File: src/rtl/stopwatch_pkg.sv
// Shared state encoding, BCD digit limits and default clocking for the stopwatch.
// Latency: none (declarations only).
// Backpressure: none.
//
// Contents: state_t (IDLE/UP/DOWN/PAUSED), per-digit maximum values, default
// clock and step rates, and a range check used to accept or reject presets.
package stopwatch_pkg;

    typedef enum logic [1:0] {
        ST_IDLE   = 2'd0,
        ST_UP     = 2'd1,
        ST_DOWN   = 2'd2,
        ST_PAUSED = 2'd3
    } state_t;

    localparam int MAX_MINUTE    = 9;
    localparam int MAX_SEC_TENS  = 5;
    localparam int MAX_SEC_UNITS = 9;
    localparam int MAX_TENTH     = 9;

    localparam int DEF_CLK_HZ  = 100_000_000;
    localparam int DEF_TICK_HZ = 10;

    // True when every preset digit is a legal value for its position.
    function automatic logic digits_in_range(
        input logic [3:0] minute,
        input logic [3:0] sec_tens,
        input logic [3:0] sec_units,
        input logic [3:0] tenth
    );
        return (minute    <= 4'(MAX_MINUTE))    &&
               (sec_tens  <= 4'(MAX_SEC_TENS))  &&
               (sec_units <= 4'(MAX_SEC_UNITS)) &&
               (tenth     <= 4'(MAX_TENTH));
    endfunction

endpackage

File: src/rtl/stopwatch_digit.sv
// One BCD digit that counts 0..MAX with wrap-around, chainable through carry/borrow.
// Latency: value updates on the clock edge after inc/dec/load; carry/borrow are combinational.
// Backpressure: none; load wins over inc, inc wins over dec.
//
// Ports: i_clock, i_reset (sync, active-high), i_inc, i_dec, i_load, i_load_val[3:0]
//        -> o_value[3:0], o_carry (wrapping MAX->0), o_borrow (wrapping 0->MAX).
module stopwatch_digit
    import stopwatch_pkg::*;
#(
    parameter int MAX = 9
) (
    input  logic       i_clock,
    input  logic       i_reset,
    input  logic       i_inc,
    input  logic       i_dec,
    input  logic       i_load,
    input  logic [3:0] i_load_val,
    output logic [3:0] o_value,
    output logic       o_carry,
    output logic       o_borrow
);

    localparam logic [3:0] MAX_VAL = 4'(MAX);

    logic [3:0] r_value;

    always_ff @(posedge i_clock) begin
        if (i_reset) begin
            r_value <= '0;
        end else if (i_load) begin
            r_value <= i_load_val;
        end else if (i_inc) begin
            r_value <= (r_value == MAX_VAL) ? 4'd0 : r_value + 4'd1;
        end else if (i_dec) begin
            r_value <= (r_value == 4'd0) ? MAX_VAL : r_value - 4'd1;
        end
    end

    assign o_value  = r_value;
    assign o_carry  = i_inc && (r_value == MAX_VAL);
    assign o_borrow = i_dec && (r_value == 4'd0);

endmodule

File: src/rtl/stopwatch_bcd_counter.sv
// Stopwatch M:ST:SU.T in BCD, stepping one tenth every TICK_DIV cycles, up or down.
// Latency: commands act on the next edge; done/load_err are registered one-cycle pulses.
// Backpressure: none; one-cycle command pulses, priority clear > load > start > pause.
//
// Ports: i_clock, i_reset (sync, active-high); command pulses i_start_up, i_start_down,
//        i_pause, i_clear, i_load with preset digits i_load_*; outputs o_minute,
//        o_sec_tens, o_sec_units, o_tenth, o_count_up_enable, o_count_down_enable,
//        o_done, o_load_err.
module stopwatch_bcd_counter
    import stopwatch_pkg::*;
#(
    parameter int CLK_HZ   = DEF_CLK_HZ,
    parameter int TICK_HZ  = DEF_TICK_HZ,
    parameter int TICK_DIV = CLK_HZ / TICK_HZ
) (
    input  logic       i_clock,
    input  logic       i_reset,
    input  logic       i_start_up,
    input  logic       i_start_down,
    input  logic       i_pause,
    input  logic       i_clear,
    input  logic       i_load,
    input  logic [3:0] i_load_minute,
    input  logic [3:0] i_load_sec_tens,
    input  logic [3:0] i_load_sec_units,
    input  logic [3:0] i_load_tenth,
    output logic [3:0] o_minute,
    output logic [3:0] o_sec_tens,
    output logic [3:0] o_sec_units,
    output logic [3:0] o_tenth,
    output logic       o_count_up_enable,
    output logic       o_count_down_enable,
    output logic       o_done,
    output logic       o_load_err
);

    localparam int              DIV_W    = (TICK_DIV > 1) ? $clog2(TICK_DIV) : 1;
    localparam logic [DIV_W-1:0] DIV_LAST = DIV_W'(TICK_DIV - 1);

    state_t           r_state, w_state_nxt;
    logic [DIV_W-1:0] r_div, w_div_nxt;
    logic             r_done, w_done_nxt;
    logic             r_load_err, w_err_nxt;

    logic       w_step_up, w_step_dn, w_dig_load, w_run_step, w_running;
    logic [3:0] w_ld_min, w_ld_st, w_ld_su, w_ld_te;
    logic [3:0] w_min, w_st, w_su, w_te;
    logic       w_te_cy, w_su_cy, w_st_cy, w_unused_min_cy;
    logic       w_te_bw, w_su_bw, w_st_bw, w_unused_min_bw;
    logic       w_at_max, w_at_zero, w_pre_max, w_pre_zero;

    assign w_running  = (r_state == ST_UP) || (r_state == ST_DOWN);
    assign w_at_max   = (w_min == 4'(MAX_MINUTE)) && (w_st == 4'(MAX_SEC_TENS)) &&
                        (w_su == 4'(MAX_SEC_UNITS)) && (w_te == 4'(MAX_TENTH));
    assign w_at_zero  = (w_min == 4'd0) && (w_st == 4'd0) && (w_su == 4'd0) && (w_te == 4'd0);
    // One step away from a terminal value: the step taken from here ends the count.
    assign w_pre_max  = (w_min == 4'(MAX_MINUTE)) && (w_st == 4'(MAX_SEC_TENS)) &&
                        (w_su == 4'(MAX_SEC_UNITS)) && (w_te == 4'(MAX_TENTH - 1));
    assign w_pre_zero = (w_min == 4'd0) && (w_st == 4'd0) && (w_su == 4'd0) && (w_te == 4'd1);

    always_comb begin
        w_state_nxt = r_state;
        w_div_nxt   = r_div;
        w_done_nxt  = 1'b0;
        w_err_nxt   = 1'b0;
        w_dig_load  = 1'b0;
        w_ld_min    = 4'd0;
        w_ld_st     = 4'd0;
        w_ld_su     = 4'd0;
        w_ld_te     = 4'd0;
        w_step_up   = 1'b0;
        w_step_dn   = 1'b0;
        w_run_step  = 1'b0;

        // Only the highest-priority asserted command is considered. If that
        // command is ignored in the current state, counting carries on as if
        // no command had arrived; a command that acts suppresses the step.
        if (i_clear) begin
            w_state_nxt = ST_IDLE;
            w_div_nxt   = '0;
            w_dig_load  = 1'b1;
        end else if (i_load) begin
            if (!w_running) begin
                if (!digits_in_range(i_load_minute, i_load_sec_tens,
                                     i_load_sec_units, i_load_tenth)) begin
                    w_err_nxt = 1'b1;
                end else begin
                    w_dig_load = 1'b1;
                    w_ld_min   = i_load_minute;
                    w_ld_st    = i_load_sec_tens;
                    w_ld_su    = i_load_sec_units;
                    w_ld_te    = i_load_tenth;
                    w_div_nxt  = '0;
                end
            end else begin
                w_run_step = 1'b1;
            end
        end else if (i_start_up || i_start_down) begin
            if (i_start_up && !i_start_down && (r_state != ST_UP) && !w_at_max) begin
                w_state_nxt = ST_UP;
                if (r_state == ST_IDLE) w_div_nxt = '0;
            end else if (i_start_down && !i_start_up && (r_state != ST_DOWN) && !w_at_zero) begin
                w_state_nxt = ST_DOWN;
                if (r_state == ST_IDLE) w_div_nxt = '0;
            end else begin
                w_run_step = 1'b1;
            end
        end else if (i_pause && w_running) begin
            w_state_nxt = ST_PAUSED;
        end else begin
            w_run_step = 1'b1;
        end

        if (w_run_step && w_running) begin
            if (r_div == DIV_LAST) begin
                w_div_nxt = '0;
                if (r_state == ST_UP) begin
                    w_step_up = 1'b1;
                    if (w_pre_max) begin
                        w_state_nxt = ST_IDLE;
                        w_done_nxt  = 1'b1;
                    end
                end else begin
                    w_step_dn = 1'b1;
                    if (w_pre_zero) begin
                        w_state_nxt = ST_IDLE;
                        w_done_nxt  = 1'b1;
                    end
                end
            end else begin
                w_div_nxt = r_div + DIV_W'(1);
            end
        end
    end

    always_ff @(posedge i_clock) begin
        if (i_reset) begin
            r_state    <= ST_IDLE;
            r_div      <= '0;
            r_done     <= 1'b0;
            r_load_err <= 1'b0;
        end else begin
            r_state    <= w_state_nxt;
            r_div      <= w_div_nxt;
            r_done     <= w_done_nxt;
            r_load_err <= w_err_nxt;
        end
    end

    // Digits chained tenth -> sec_units -> sec_tens -> minute via carry/borrow.
    stopwatch_digit #(.MAX(MAX_TENTH)) u_tenth (
        .i_clock(i_clock), .i_reset(i_reset), .i_inc(w_step_up), .i_dec(w_step_dn),
        .i_load(w_dig_load), .i_load_val(w_ld_te),
        .o_value(w_te), .o_carry(w_te_cy), .o_borrow(w_te_bw)
    );
    stopwatch_digit #(.MAX(MAX_SEC_UNITS)) u_sec_units (
        .i_clock(i_clock), .i_reset(i_reset), .i_inc(w_te_cy), .i_dec(w_te_bw),
        .i_load(w_dig_load), .i_load_val(w_ld_su),
        .o_value(w_su), .o_carry(w_su_cy), .o_borrow(w_su_bw)
    );
    stopwatch_digit #(.MAX(MAX_SEC_TENS)) u_sec_tens (
        .i_clock(i_clock), .i_reset(i_reset), .i_inc(w_su_cy), .i_dec(w_su_bw),
        .i_load(w_dig_load), .i_load_val(w_ld_st),
        .o_value(w_st), .o_carry(w_st_cy), .o_borrow(w_st_bw)
    );
    // Terminal detection stops the count before the minute could ever wrap,
    // so its carry/borrow are never needed.
    stopwatch_digit #(.MAX(MAX_MINUTE)) u_minute (
        .i_clock(i_clock), .i_reset(i_reset), .i_inc(w_st_cy), .i_dec(w_st_bw),
        .i_load(w_dig_load), .i_load_val(w_ld_min),
        .o_value(w_min), .o_carry(w_unused_min_cy), .o_borrow(w_unused_min_bw)
    );

    assign o_minute            = w_min;
    assign o_sec_tens          = w_st;
    assign o_sec_units         = w_su;
    assign o_tenth             = w_te;
    assign o_count_up_enable   = (r_state == ST_UP);
    assign o_count_down_enable = (r_state == ST_DOWN);
    assign o_done              = r_done;
    assign o_load_err          = r_load_err;

endmodule

File: config.mk
export PLATFORM = asap7
export DESIGN_NAME = stopwatch_bcd_counter
export DESIGN_NICKNAME = d
export VERILOG_FILES = /design/src/rtl/stopwatch_pkg.sv /design/src/rtl/stopwatch_digit.sv /design/src/rtl/stopwatch_bcd_counter.sv
export SDC_FILE = /design/constraint.sdc
export NUM_CORES = 1
export LEC_CHECK = 0
export BUFFER_PORTS_ARGS = -buffer_cell BUFx2_ASAP7_75t_R
export CAP_MARGIN = 10
export CORE_ASPECT_RATIO = 0.75
export CORE_UTILIZATION = 48
export CORNER = BC
export CTS_BUF_LIST = BUFx4_ASAP7_75t_R
export DETAILED_ROUTE_END_ITERATION = 12
export PLACE_DENSITY_LB_ADDON = 0.12
export SYNTH_ARGS = -nofsm -noshare
export SYNTH_HDL_FRONTEND = slang
export SYNTH_HIERARCHICAL = 1
export SYNTH_MINIMUM_KEEP_SIZE = 0
export SYNTH_SLANG_ARGS = --single-unit
export TNS_END_PERCENT = 10
File: constraint.sdc
# times in ps, capacitances in fF
create_clock -name i_clock -period 400 [get_ports i_clock]
set_input_delay 60 -clock i_clock [delete_from_list [all_inputs] [get_ports i_clock]]
set_output_delay 60 -clock i_clock [all_outputs]
set_load 0.5 [all_outputs]
## Word-level counts from Yosys, hierarchy flattened

Cells that the tools add are included.

| word-level totals | value |
|---|---|
| flip-flop bits (word level) | 44 |
| input port bits | 23 |
| output and inout port bits | 20 |
| word-level logic and storage cells | 160 |

| cells by class | value |
|---|---|
| $add $sub $neg | 9 |
| order comparisons | 4 |
| equality and inequality tests | 13 |
| multiplexer cells | 78 |
| bitwise gates (word level) | 3 |
| reductions and logical operators | 45 |

Operator list:

| kind | number |
|---|---|
| 2-to-1 mux 24 bit | 10 |
| 2-to-1 mux 4 bit | 36 |
| logical AND 1 bit | 25 |
| adder 24 x 1 -> 24 bit, second input constant | 1 |
| equality test 24 bit, second input constant | 1 |
| 2-to-1 mux 2 bit | 11 |
| 2-to-1 mux 1 bit | 21 |
| adder 4 x 1 -> 4 bit, second input constant | 4 |
| equality test 4 bit, second input constant | 4 |
| logical NOT 4 bit | 4 |
| subtractor 4 x 1 -> 4 bit, second input constant | 4 |
| <= comparator 4 bit, second input constant | 3 |
| nonzero test 3 bit | 4 |
| nonzero test 5 bit | 1 |
| equality test 4 x 1 -> 1 bit, second input constant | 1 |
| equality test 4 x 3 -> 1 bit, second input constant | 1 |
| <= comparator 4 x 3 -> 1 bit, second input constant | 1 |
| logical NOT 1 bit | 4 |
| inequality test 4 x 2 -> 1 bit, second input constant | 1 |
| inequality test 4 x 3 -> 1 bit, second input constant | 1 |
| AND reduction 4 bit | 1 |
| nonzero test 4 bit | 1 |
| OR reduction 4 bit | 1 |
| inverter 1 bit | 3 |
| other kinds (7) | 8 |

## Depth between registers and ports, before layout

Gate-level depths: netlist of run 1.

| logic depth | value |
|---|---|
| depth after elaboration | 19 |
| depth in mapped cells | 18 |
| gate-level depth less buffers | 14 |

## By module

Netlist of run 1, hierarchy kept.

By module, submodules not included:

| module | instances | cells each | area an instance (um2) | sequential area each (um2) |
|---|---|---|---|---|
| stopwatch_bcd_counter | 1 | 265 | 30.035 | 8.165 |
| stopwatch_digit at u_minute ... | 3 | 48 | 5.570 | 1.166 |
| stopwatch_digit at u_sec_tens | 1 | 44 | 5.016 | 1.166 |

## Least setup slack after synthesis of run 1

No wires, ideal clock.

| path | value |
|---|---|
| path type | register -> register |
| start | register u_minute.r_value[1], in the netlist u_minute/o_value[1] |
| end | register u_minute.r_value[1], in the netlist u_minute/o_value[1] |
| arrival | 438.7 ps |
| data required time | 384.8 ps |
| path slack | -53.9 ps |
| cell stages (with the launch flop) | 19 |
| cell sequence | DFFHQNx1 > BUFx3 > INVx2 > OR4x1 > OR5x1 > OA21x2 > OA31x2 > OR3x1 > NOR2x1 > BUFx6f > AND5x1 > BUFx6f > AND5x1 > AND4x1 > BUFx6f > XOR2x2 > OA211x2 > OR4x1 > AND3x2 |

| between the ends | value |
|---|---|
| word-level cells in the longest chain between the ends | 18 |
| elaborated cells on any way between the ends | 34 |
| those cells by class | add/sub: 2; eq/ne: 1; mux: 12; reduce/logical: 19 |

Ends and longest elaborated chain:

| element | RTL line | source |
|---|---|---|
| start, declared | stopwatch_digit.sv:25 | `logic [3:0] r_value;` |
| start signal, assigned | stopwatch_digit.sv:31 | `r_value <= i_load_val;` |
| start signal, assigned | stopwatch_digit.sv:33 | `r_value <= (r_value == MAX_VAL) ? 4'd0 : r_value + 4'd1;` |
| start signal, assigned | stopwatch_digit.sv:35 | `r_value <= (r_value == 4'd0) ? MAX_VAL : r_value - 4'd1;` |
| logical NOT 4 bit | stopwatch_bcd_counter.sv:55 | `assign w_at_zero = (w_min == 4'd0) && (w_st == 4'd0) && (w_su == 4'd0) && (w_te == 4'd0);` |
| logical AND 1 bit (3 in a row) | stopwatch_bcd_counter.sv:55 |  |
| logical NOT 1 bit | stopwatch_bcd_counter.sv:102 | `end else if (i_start_down && !i_start_up && (r_state != ST_DOWN) && !w_at_zero) begin` |
| logical AND 1 bit | stopwatch_bcd_counter.sv:102 |  |
| 2-to-1 mux 1 bit | stopwatch_bcd_counter.sv:102 |  |
| 2-to-1 mux 1 bit (*) | stopwatch_bcd_counter.sv:99 | `if (i_start_up && !i_start_down && (r_state != ST_UP) && !w_at_max) begin` |
| 2-to-1 mux 1 bit (*) | stopwatch_bcd_counter.sv:98 | `end else if (i_start_up \|\| i_start_down) begin` |
| 2-to-1 mux 1 bit (*) | stopwatch_bcd_counter.sv:82 | `end else if (i_load) begin` |
| [... 3 more ...] | n/a |  |
| net w_step_up | stopwatch_bcd_counter.sv:45 | `logic w_step_up, w_step_dn, w_dig_load, w_run_step, w_running;` |
| logical AND 1 bit (*) | stopwatch_digit.sv:40 | `assign o_carry = i_inc && (r_value == MAX_VAL);` |
| net w_te_cy | stopwatch_bcd_counter.sv:48 | `logic w_te_cy, w_su_cy, w_st_cy, w_unused_min_cy;` |
| logical AND 1 bit (*) | stopwatch_digit.sv:40 |  |
| net w_su_cy | stopwatch_bcd_counter.sv:48 |  |
| logical AND 1 bit (*) | stopwatch_digit.sv:40 |  |
| net w_st_cy | stopwatch_bcd_counter.sv:48 |  |
| 2-to-1 mux 4 bit | stopwatch_digit.sv:32 | `end else if (i_inc) begin` |
| 2-to-1 mux 4 bit | stopwatch_digit.sv:30 | `end else if (i_load) begin` |

The timed path passes the listed nets; every way through them passes the cells marked *. The select of a mux whose other input is x is not followed.
A chain may end at the register's enable or synchronous reset.

## Worst setup path after layout of run 1

| path | value |
|---|---|
| start | register u_sec_tens.r_value[2], in the netlist u_sec_tens/o_value[2] |
| end | register u_minute.r_value[2], in the netlist u_minute/o_value[2] |

| between the ends | value |
|---|---|
| elaborated cells on any way between the ends | 29 |
| those cells by class | eq/ne: 1; mux: 9; reduce/logical: 19 |

RTL lines:

| element | RTL line | source |
|---|---|---|
| start, declared | stopwatch_digit.sv:25 |  |
| start signal, assigned | stopwatch_digit.sv:31 |  |
| start signal, assigned | stopwatch_digit.sv:33 |  |
| start signal, assigned | stopwatch_digit.sv:35 |  |
| logical NOT 4 bit | stopwatch_bcd_counter.sv:55 |  |
| logical AND 1 bit (3 in a row) | stopwatch_bcd_counter.sv:55 |  |
| logical NOT 1 bit | stopwatch_bcd_counter.sv:102 |  |
| logical AND 1 bit | stopwatch_bcd_counter.sv:102 |  |
| 2-to-1 mux 1 bit | stopwatch_bcd_counter.sv:102 |  |
| 2-to-1 mux 1 bit (*) | stopwatch_bcd_counter.sv:99 |  |
| 2-to-1 mux 1 bit (*) | stopwatch_bcd_counter.sv:98 |  |
| 2-to-1 mux 1 bit (*) | stopwatch_bcd_counter.sv:82 |  |
| [... 3 more ...] | n/a |  |
| net w_step_dn | stopwatch_bcd_counter.sv:45 |  |
| logical AND 1 bit (*) | stopwatch_digit.sv:41 | `assign o_borrow = i_dec && (r_value == 4'd0);` |
| net w_te_bw | stopwatch_bcd_counter.sv:49 | `logic w_te_bw, w_su_bw, w_st_bw, w_unused_min_bw;` |
| logical AND 1 bit (*) | stopwatch_digit.sv:41 |  |
| net w_su_bw | stopwatch_bcd_counter.sv:49 |  |
| logical AND 1 bit (*) | stopwatch_digit.sv:41 |  |
| net w_st_bw | stopwatch_bcd_counter.sv:49 |  |
| nonzero test 3 bit (no source line) (*) | n/a |  |

The timed path passes the listed nets; every way through them passes the cells marked *.

==> results of run 1 <==
worst max path at each step:
stage / end / slack (ps) / depth (start not counted)
finish: u_minute/o_value[2] / 13 / 14
global route: u_minute/o_value[1] / 6 / 14
CTS: u_minute/o_value[1] / 9 / 14
detailed placement: u_minute/o_value[1] / 8 / 14
global placement: u_minute/o_value[1] / 12 / 14
floorplan: u_minute/o_value[1] / -22 / 17
tightest hold or removal path, cell delays in order:
cell,delay [ps]
BUFx2,11
AND3x1,11
NAND2x1,8
AOI21x1,7
through the flow:
step / utilization / instance area [um2] / total power, mW / TNS (ps) / setup WS [ps]
after floorplan: - / 51.9 / 0.252 / -41.0 / -21.5
after global placement: 0.563 / 58.1 / 0.270 / 0 / 12.2
after detailed placement: 0.565 / 58.2 / 0.271 / 0 / 8.40
after CTS: 0.574 / 59.2 / 0.366 / 0 / 9.04
after global routing: 0.574 / 59.2 / 0.375 / 0 / 5.60
final: 0.574 / 59.2 / 0.364 / 0 / 12.6
power breakdown:
group / internal, mW / switching (mW) / total [mW]
Combinational: 0.0446 / 0.0497 / 0.0943
Sequential: 0.168 / 0.00254 / 0.171
Clock: 0.0351 / 0.0639 / 0.0990
per-layer routing:
| layer | share of wire | vias to the layer above |
|---|---|---|
| M1 | - | 1749 |
| M2 | 0.42 | 2361 |
| M3 | 0.44 | 276 |
| M4 | 0.11 | 35 |
| M5 | 0.024 | 0 |
| M6 | 0 | 0 |
| M7 | 0 | - |
placed cells by master, fill, tap and decap left out, types with 3 or more instances in the layout:
master / n
AO32x1: 3
AND3x1: 32
NOR2x1: 28
AND3x2: 4
AO222x2: 3
OR5x1: 7
OR3x1: 25
BUFx2: 42
AO21x1: 18
OR4x1: 29
BUFx3: 41
INVx1: 44
DFFHQNx1: 43
XOR2x2: 6
OR4x2: 3
OR2x2: 15
OAI21x1: 17
AOI21x1: 13
OA211x2: 16
BUFx4: 5
OA21x2: 31
AND4x1: 15
INVx2: 16
AND2x2: 17
NAND2x1: 15
XNOR2x2: 5
registers in the layout, indices dropped and copies added (netlist names):
| signal | count |
|---|---|
| u_minute/o_value | 4 |
| r_div | 24 |
| r_state | 2 |
| o_done | 1 |
| u_sec_tens/o_value | 4 |
| o_load_err | 1 |
| u_sec_units/o_value | 4 |
| u_tenth/o_value | 4 |
timing repair:
item / CTS / global route
hold endpoints to repair: 0 / 0
gates resized for setup: 0 / 1
endpoints found under the setup margin: 0 / 1
setup buffers: 0 / 0
area by class of cell:
class                      count  share of cell area
tie                            1            0.000739
sequential                    44               0.217
inverter                      60              0.0485
tap                           64              0.0315
clock buffer                   5             0.00862
clock inverter                 3             0.00788
timing repair buffer          84               0.115
multi-input combinational    323               0.571
==> flow_metrics.env, run 1 <==
export IMPL_avgSynthCellArea_um2=0.114
export IMPL_final_seq_area_um2=12.8
export IMPL_portBuffers=42
export IMPL_worstHoldEndpoint="u_sec_tens/o_value[1]"
export IMPL_fin_skew_ps=2.91
export IMPL_outcome="completed"
export IMPL_totalWireLength_mm=1.15
export IMPL_path_buf_inv=1
export IMPL_slowest_delay_ps=45
export IMPL_path_class="reg -> reg"
export IMPL_firstDrtPassIters=3
export IMPL_min_delay_start="i_load_sec_tens[1]"
export IMPL_die_h_um=11.0
export IMPL_r2r_cells=14
export IMPL_grt_overflow_total=0
export IMPL_drt_m2_wl_um=486
export IMPL_reg2reg_from="u_sec_tens/o_value[2]"
export IMPL_h_tree_depth=2
export IMPL_crit_start="u_sec_tens/o_value[2]"
export IMPL_drv_cap=0
export IMPL_cts_buffers=5
export IMPL_num_vias=4421
export IMPL_use_m4=0.0259
export IMPL_grt_util_all_layers=0.0905
export IMPL_cts_buffer_depth=2
export IMPL_clock_latency_ps=44
export IMPL_relSlewSlack=0.697
export IMPL_period_needed_ps=387
export IMPL_yosysWarnings=36
export IMPL_grt_pass1_vias=3931
export IMPL_finalMaxSlewViolations=0
export IMPL_row_count=32
export IMPL_antenna_cells=0
export IMPL_start_kind="flip-flop"
export IMPL_drt_iter0_markers=126
export IMPL_tightest_slew_ps=97.1
export IMPL_grt_pass1_wl_mm=1.83
export IMPL_fmax_mhz=2580
export IMPL_post_drt_wl_per_cell_um=1.96
export IMPL_synth_area_um2=51.5
export IMPL_gr_usage_m2=0.235
export IMPL_wl_m3_um=506
export IMPL_cp_required_ps=443
export IMPL_final_hold_viol_count=0
export IMPL_fin_crit_sh=0.968
export IMPL_powerDensity_mw_per_mm2=6150
export IMPL_synthCells=451
export IMPL_multiInputGateArea_um2=33.8
export IMPL_rsz0062_at_grt="false"
export IMPL_holdPathStages=4
export IMPL_cts_tree="done"
export IMPL_timing_hold_ws_ps=40.9
export IMPL_power_leakage_nw=41.1
export IMPL_start_util=0.500
export IMPL_fillers=569
export IMPL_core_um2=103
export IMPL_crit_family="simple AND/OR/NAND/NOR gates"
export IMPL_hp_class="in -> reg"
export IMPL_place_inst=576
export IMPL_setup_viol=0
export IMPL_layout_drive_gt1_share=0.429
export IMPL_peakVddDrop_mv=2.34
export IMPL_dieArea_um2=153
export IMPL_cts_sinks=44
export IMPL_via_per_inst=7.57
export IMPL_finalNonFillerCells=584
export IMPL_cts_hold_buf=0
export IMPL_cts_reportedPaths_clkPinSlew_ps=22
export IMPL_root_buffer="BUFx4"
export IMPL_reg2reg_to="u_minute/o_value[2]"
export IMPL_synth_nets=474
export IMPL_ios=43
export IMPL_antenna_left=0
export IMPL_drc=0
export IMPL_busiest_layer="M2"
export IMPL_path_cells="INVx2, OR4x1, OR4x1, OA21x2, OA31x2, OR3x1, NOR2x1, AND5x1, AND5x1, AND4x2, NOR2x1, AND2x2, AO222x2, OA21x2"
export IMPL_critPathSlowestCell="DFFHQNx1"
export IMPL_rrSetupSlack_ps=13
export IMPL_crit_path_max_fanout=5
export IMPL_nets=542
export IMPL_grtUsagem3=0.161
export IMPL_grt_max_degree=22
export IMPL_wl_m4_um=124
export IMPL_die_w_um=14.0
export IMPL_area_growth_pct=14.9
export IMPL_cp_arrival_ps=431
export IMPL_place_congestion=0.592
export IMPL_dp_hpwl_um=876
export IMPL_worstSetupEndpointType="flip-flop"
(Power assumes the default switching activity.)
==> run 2: changes to the inputs <==
- ABC_AREA: not set -> 1
==> run 2 against run 1 <==
Effect of this change:
- clock skew hardly changed
- synthesized cell count up 20%
- critical path depth up 5
- sequential share of layout area shrank 2.6 points
- clock power down 2%
- cell count is 13% higher
- critical path type unchanged
- critical endpoint is now u_minute/o_value[3]
- largest cell class unchanged
- largest power group unchanged
==> flow_metrics.env, run 2 <==
export IMPL_portBuffers=42
export IMPL_final_common_cell="NAND2x1"
export IMPL_rsz0062_at_grt="false"
export IMPL_p_switching_mw=0.153
export IMPL_row_count=36
export IMPL_synth_area_um2=62.2
export IMPL_crit_family="simple AND/OR/NAND/NOR gates"
export IMPL_antenna_cells=0
export IMPL_reg2reg_to="u_minute/o_value[3]"
export IMPL_switching_share=0.369
export IMPL_cts_hold_buf=0
export IMPL_largest_register="r_div"
export IMPL_tightest_slew_ps=102
export IMPL_reg2reg_from="r_state[0]"
export IMPL_period_needed_ps=376
export IMPL_final_hold_viol_count=0
export IMPL_pwr_share_comb=0.331
export IMPL_r2r_cells=19
export IMPL_synthCells=543
export IMPL_drv_cap=0
export IMPL_path_class="reg -> reg"
export IMPL_grt_util_all_layers=0.0865
export IMPL_grt_pass1_wl_mm=2.00
export IMPL_avgSynthCellArea_um2=0.115
export IMPL_core_um2=128
export IMPL_ios=43
export IMPL_die_h_um=11.9
export IMPL_start_util=0.488
export IMPL_cts_reportedPaths_clkPinSlew_ps=20
export IMPL_fin_crit_sh=0.941
export IMPL_internal_power_mw=0.261
export IMPL_path_cells="INVx3, AND2x4, NOR2x2, INVx2, NAND3x1, INVx1, NOR2x1, INVx1, AOI21x1, NAND2x2, NOR2x1, AND5x2, AND5x2, AND5x2, NOR2x2, NAND2x2, OA21x2, OAI21x1, AOI21x1"
export IMPL_holdPathStages=2
export IMPL_cts_sinks=44
export IMPL_fin_skew_ps=2.91
export IMPL_slowest_delay_ps=50
export IMPL_antenna_left=0
export IMPL_powerDensity_mw_per_mm2=6110
export IMPL_critPathSlowestCell="DFFHQNx1"
export IMPL_h_tree_depth=2
export IMPL_drt_m2_wl_um=558
export IMPL_post_drt_wl_per_cell_um=1.84
export IMPL_totalWireLength_mm=1.21
export IMPL_worstHoldEndpoint="r_div[6]"
export IMPL_yosysWarnings=36
export IMPL_root_buffer="BUFx4"
export IMPL_place_congestion=0.550
export IMPL_cts_tree="done"
export IMPL_final_area_um2=67.7
export IMPL_rrSetupSlack_ps=24
export IMPL_min_delay_start="r_div[6]"
export IMPL_path_buf_inv=4
export IMPL_setup_viol=0
export IMPL_mostFrequentLayoutCells="NAND2x1, INVx1, AOI21x1"
export IMPL_grt_pass1_vias=4269
export IMPL_relSlewSlack=0.681
export IMPL_fmax_mhz=2660
export IMPL_cts_resized_gates=0
export IMPL_finalMaxSlewViolations=0
export IMPL_cts_buffer_depth=2
export IMPL_crit_path_max_fanout=7
export IMPL_cp_required_ps=431
export IMPL_dieArea_um2=180
export IMPL_num_vias=4420
export IMPL_grt_max_degree=25
export IMPL_die_w_um=15.1
export IMPL_synth_nets=566
export IMPL_place_area_um2=66.8
export IMPL_clkPwrFrac=0.236
export IMPL_outcome="completed"
export IMPL_peakVddDrop_mv=1.79
export IMPL_fillers=718
export IMPL_largest_reg_flops=24
export IMPL_firstDrtPassIters=3
export IMPL_wl_m3_um=546
export IMPL_dp_hpwl_um=972
export IMPL_cp_arrival_ps=407
export IMPL_crit_top_cell="AND5x2"
export IMPL_area_growth_pct=8.74
export IMPL_place_inst=650
export IMPL_drt_iter0_markers=76
export IMPL_layout_drive_gt1_share=0.278
export IMPL_via_per_inst=6.71
export IMPL_grt_overflow_total=0
export IMPL_nets=609
export IMPL_hp_class="reg -> reg"
export IMPL_seq_power_share=0.433
export IMPL_start_kind="flip-flop"
export IMPL_wl_m4_um=78
export IMPL_finalNonFillerCells=659
export IMPL_clock_latency_ps=44
export IMPL_cts_buffers=5
export IMPL_power_leakage_nw=42.6
export IMPL_drc=0
export IMPL_worstSetupEndpointType="flip-flop"
run 2: changes by cell type in the layout (fill, tap and decap cells not counted), moves of 15 or more:
cell     delta
OA21x2     -17
OA211x2    -15
INVx1      +24
NAND2x1    +62
BUFx3      -24
NOR2x1     +28
OAI21x1    +29
OR3x1      -22
OR4x1      -28
AOI21x1    +46
OR2x2      -15
run 2: how the worst max path moves through the flow:
stage	slack (ps)	start	to	depth (start not counted)
after global placement	19	r_state[0]	u_minute/o_value[3]	19
after floorplan	-10	r_state[0]	u_minute/o_value[2]	24
final	24	r_state[0]	u_minute/o_value[3]	19
after CTS	8	r_state[0]	u_minute/o_value[3]	19
after detailed placement	15	r_state[0]	u_minute/o_value[3]	19
after global routing	10	r_state[0]	u_minute/o_value[3]	19
run 2: layout make-up:
class | instances | area, um2 | share of cell area
Clock buffer | 6 | 0.612 | 0.00905
Clock inverter | 2 | 0.131 | 0.00194
Inverter | 87 | 4.42 | 0.0653
Multi-Input combinational cell | 388 | 42.9 | 0.634
Sequential cell | 44 | 12.9 | 0.190
Tap cell | 72 | 2.10 | 0.0310
Tie cell | 1 | 0.0437 | 0.000646
Timing Repair Buffer | 59 | 4.55 | 0.0672
run 2: stage by stage:
stage / hold WS (ps) / TNS (ps) / setup slack [ps] / util / power (mW)
3_3_place_gp: 45.2 / 0 / 19.3 / 0.524 / 0.322
6_report: 45.8 / 0 / 23.5 / 0.531 / 0.414
3_5_place_dp: 46.0 / 0 / 14.7 / 0.524 / 0.323
4_1_cts: 45.5 / 0 / 8.34 / 0.530 / 0.417
5_1_grt: 46.8 / 0 / 10.1 / 0.531 / 0.427
2_1_floorplan: 44.1 / -27.5 / -9.61 / - / 0.303
run 2: per-layer routing:
| layer | global-route usage | vias to the layer above | share of wire |
|---|---|---|---|
| M6 | 0 | 0 | 0 |
| M2 | 0.218 | 2407 | 0.46 |
| M7 | 0 | - | 0 |
| M4 | 0.0203 | 29 | 0.064 |
| M5 | 0.0168 | 0 | 0.021 |
| M3 | 0.165 | 162 | 0.45 |
| M1 | - | 1822 | - |
run 2: repair_timing:
action,CTS,global route
setup endpoints to repair,0,3
endpoints found under the hold margin,0,0
setup buffers,0,1
run 2: power by group through the flow:
stage	logic [mW]	registers, mW	clock network (mW)
after floorplan	0.119	0.185	0
after CTS	0.137	0.179	0.0999
after detailed placement	0.137	0.186	0
after global placement	0.136	0.186	0
final	0.137	0.179	0.0975
after global routing	0.143	0.179	0.104
run 2: worst reg2reg max path: stages (launching register included):
cell	delay (ps)
DFFHQNx1	50
INVx3	11
AND2x4	21
NOR2x2	15
INVx2	7
NAND3x1	15
INVx1	9
NOR2x1	13
INVx1	9
AOI21x1	15
NAND2x2	13
NOR2x1	14
AND5x2	39
AND5x2	33
AND5x2	36
NOR2x2	15
NAND2x2	12
OA21x2	20
OAI21x1	9
AOI21x1	9
==> run 3: changes to the inputs <==
- GPL_TIMING_DRIVEN: not set -> 0
==> run 3 against run 2 <==
Effect of this change:
- non-clock buffer count rose by 31
- register-to-register slack lost 9.6 ps
- clock skew fell by 0.10 ps
- routed wire length shrank 0.74%
- power rose by 2.6%
- critical path type unchanged
==> flow_metrics.env, run 3 (synthesis gave the netlist of run 2 again) <==
export IMPL_outcome="completed"
export IMPL_setup_viol=0
export IMPL_peakVddDrop_mv=1.83
export IMPL_totalWireLength_mm=1.20
export IMPL_nets=640
export IMPL_post_drt_wl_per_cell_um=1.74
export IMPL_rsz0062_at_grt="false"
export IMPL_portBuffers=41
export IMPL_finalMaxSlewViolations=0
export IMPL_timing_hold_ws_ps=44.5
export IMPL_r2r_cells=23
export IMPL_final_hold_viol_count=0
export IMPL_period_needed_ps=386
export IMPL_drt_m2_wl_um=565
export IMPL_drc=0
export IMPL_mostFrequentLayoutCells="NAND2x1, INVx1, AOI21x1"
export IMPL_dp_slack_ps=-33.2
export IMPL_start_kind="flip-flop"
export IMPL_grt_util_all_layers=0.0870
export IMPL_cts_reportedPaths_clkPinSlew_ps=19
export IMPL_firstDrtPassIters=3
export IMPL_start_util=0.488
export IMPL_cp_required_ps=432
export IMPL_clock_latency_ps=44
export IMPL_fin_crit_sh=0.965
export IMPL_finalNonFillerCells=689
export IMPL_drv_cap=0
export IMPL_path_class="reg -> reg"
export IMPL_layout_drive_gt1_share=0.329
export IMPL_cts_buffers=5
export IMPL_final_core_util=0.559
export IMPL_row_count=36
export IMPL_powerDensity_mw_per_mm2=5950
export IMPL_cts_tree="done"
export IMPL_holdPathStages=2
export IMPL_power_leakage_nw=47.6
export IMPL_via_per_inst=6.54
export IMPL_grt_max_degree=18
export IMPL_fillers=740
export IMPL_root_buffer="BUFx4"
export IMPL_drt_iter0_markers=91
export IMPL_core_um2=128
export IMPL_wl_m4_um=76
export IMPL_wl_m3_um=522
export IMPL_dp_hpwl_um=949
export IMPL_fmax_mhz=2590
export IMPL_die_h_um=11.9
export IMPL_h_tree_depth=2
export IMPL_dieArea_um2=180
export IMPL_fin_skew_ps=2.80
export IMPL_tightest_slew_ps=118
export IMPL_multiInputGateArea_um2=43.1
export IMPL_antenna_cells=0
export IMPL_hp_class="in -> reg"
export IMPL_num_vias=4504
export IMPL_grt_pass1_vias=4308
export IMPL_total_power_mw=0.424
export IMPL_antenna_left=0
export IMPL_crit_path_max_fanout=6
export IMPL_worst_slack_ps=14.0
export IMPL_cts_sinks=44
export IMPL_place_congestion=0.540
export IMPL_worstSetupEndpointType="flip-flop"
export IMPL_ios=43
export IMPL_grt_pass1_wl_mm=2.01
export IMPL_final_seq_area_um2=13.0
export IMPL_final_common_cell="NAND2x1"
export IMPL_relSlewSlack=0.630
export IMPL_die_w_um=15.1
export IMPL_grt_overflow_total=0
export IMPL_cp_arrival_ps=418
export IMPL_largest_register="r_div"
export IMPL_area_growth_pct=14.6
export IMPL_cts_buffer_depth=2
export IMPL_largest_reg_flops=24
export IMPL_place_inst=656
-- run 3: cell types whose count changed in the layout (fill, tap and decap cells not counted) --
cell and change:
BUFx2 +7, BUFx3 +10, BUFx6f +14, DFFHQNx1 -5, DFFHQNx2 +5, INVx1 -3
INVx3 +2, NAND2x1 -1, NAND2x2 +1, NOR2x1 -1, NOR2x2 +1
-- run 3: report_power, final --
part	total [mW]	leakage [nW]	internal [mW]	switching [mW]
clock network	0.0955	0.506	0.0374	0.0581
registers	0.177	7.62	0.172	0.00467
logic	0.152	39.5	0.0602	0.0915
-- run 3: critical path, stage by stage, from the launching register on --
cell	delay (ps)
DFFHQNx1	50
INVx3	11
AND2x4	19
NOR2x2	9
INVx2	6
NAND3x1	14
INVx1	9
NOR2x1	10
INVx1	8
AOI21x1	16
NAND2x2	13
NOR2x1	12
BUFx6f	14
AND5x2	26
BUFx6f	13
AND5x2	26
BUFx6f	14
AND5x2	23
BUFx6f	14
NOR2x2	11
NAND2x2	11
OA21x2	20
OAI21x1	9
AOI21x1	9
-- run 3: what timing repair did --
item / CTS / global route
hold buffers: 0 / 0
setup buffers: 20 / 7
resized for setup: 12 / 0
pin swaps: 1 / 2
endpoints found under the setup margin: 4 / 3
-- run 3: cell type report --
type                    count  share of cell area
multi-input cells         388               0.604
flip-flops and latches     44               0.182
repair buffers             68              0.0750
inverters                  87              0.0630
plain buffers              22              0.0368
well taps                  72              0.0294
clock buffers               6             0.00859
clock inverters             1             0.00102
tie cells                   1            0.000613
-- run 3: metrics by stage --
step / area (um2) / setup TNS (ps)
after floorplan: 63.1 / -27.5
after global placement: 68.1 / -104
after global routing: 71.3 / 0
after CTS: 70.8 / 0
after detailed placement: 68.1 / -115
final: 71.3 / 0
-- run 3: path summary, 6_finish.rpt --
| path | slack, ps | from | end |
|---|---|---|---|
| worst max-delay path | 14 | r_state[0] | u_minute/o_value[1] |
| worst min register to register | 46 | r_div[6] | r_div[6] |
| worst max register to register | 14 | r_state[0] | u_minute/o_value[1] |
| worst min-delay path | 45 | i_reset | u_tenth/o_value[1] |
-- run 3: layer usage --
metal	part of all wire	track usage
M7	0	0
M6	0	0
M5	0.030	0.0264
M4	0.063	0.0206
M3	0.43	0.153
M2	0.47	0.226
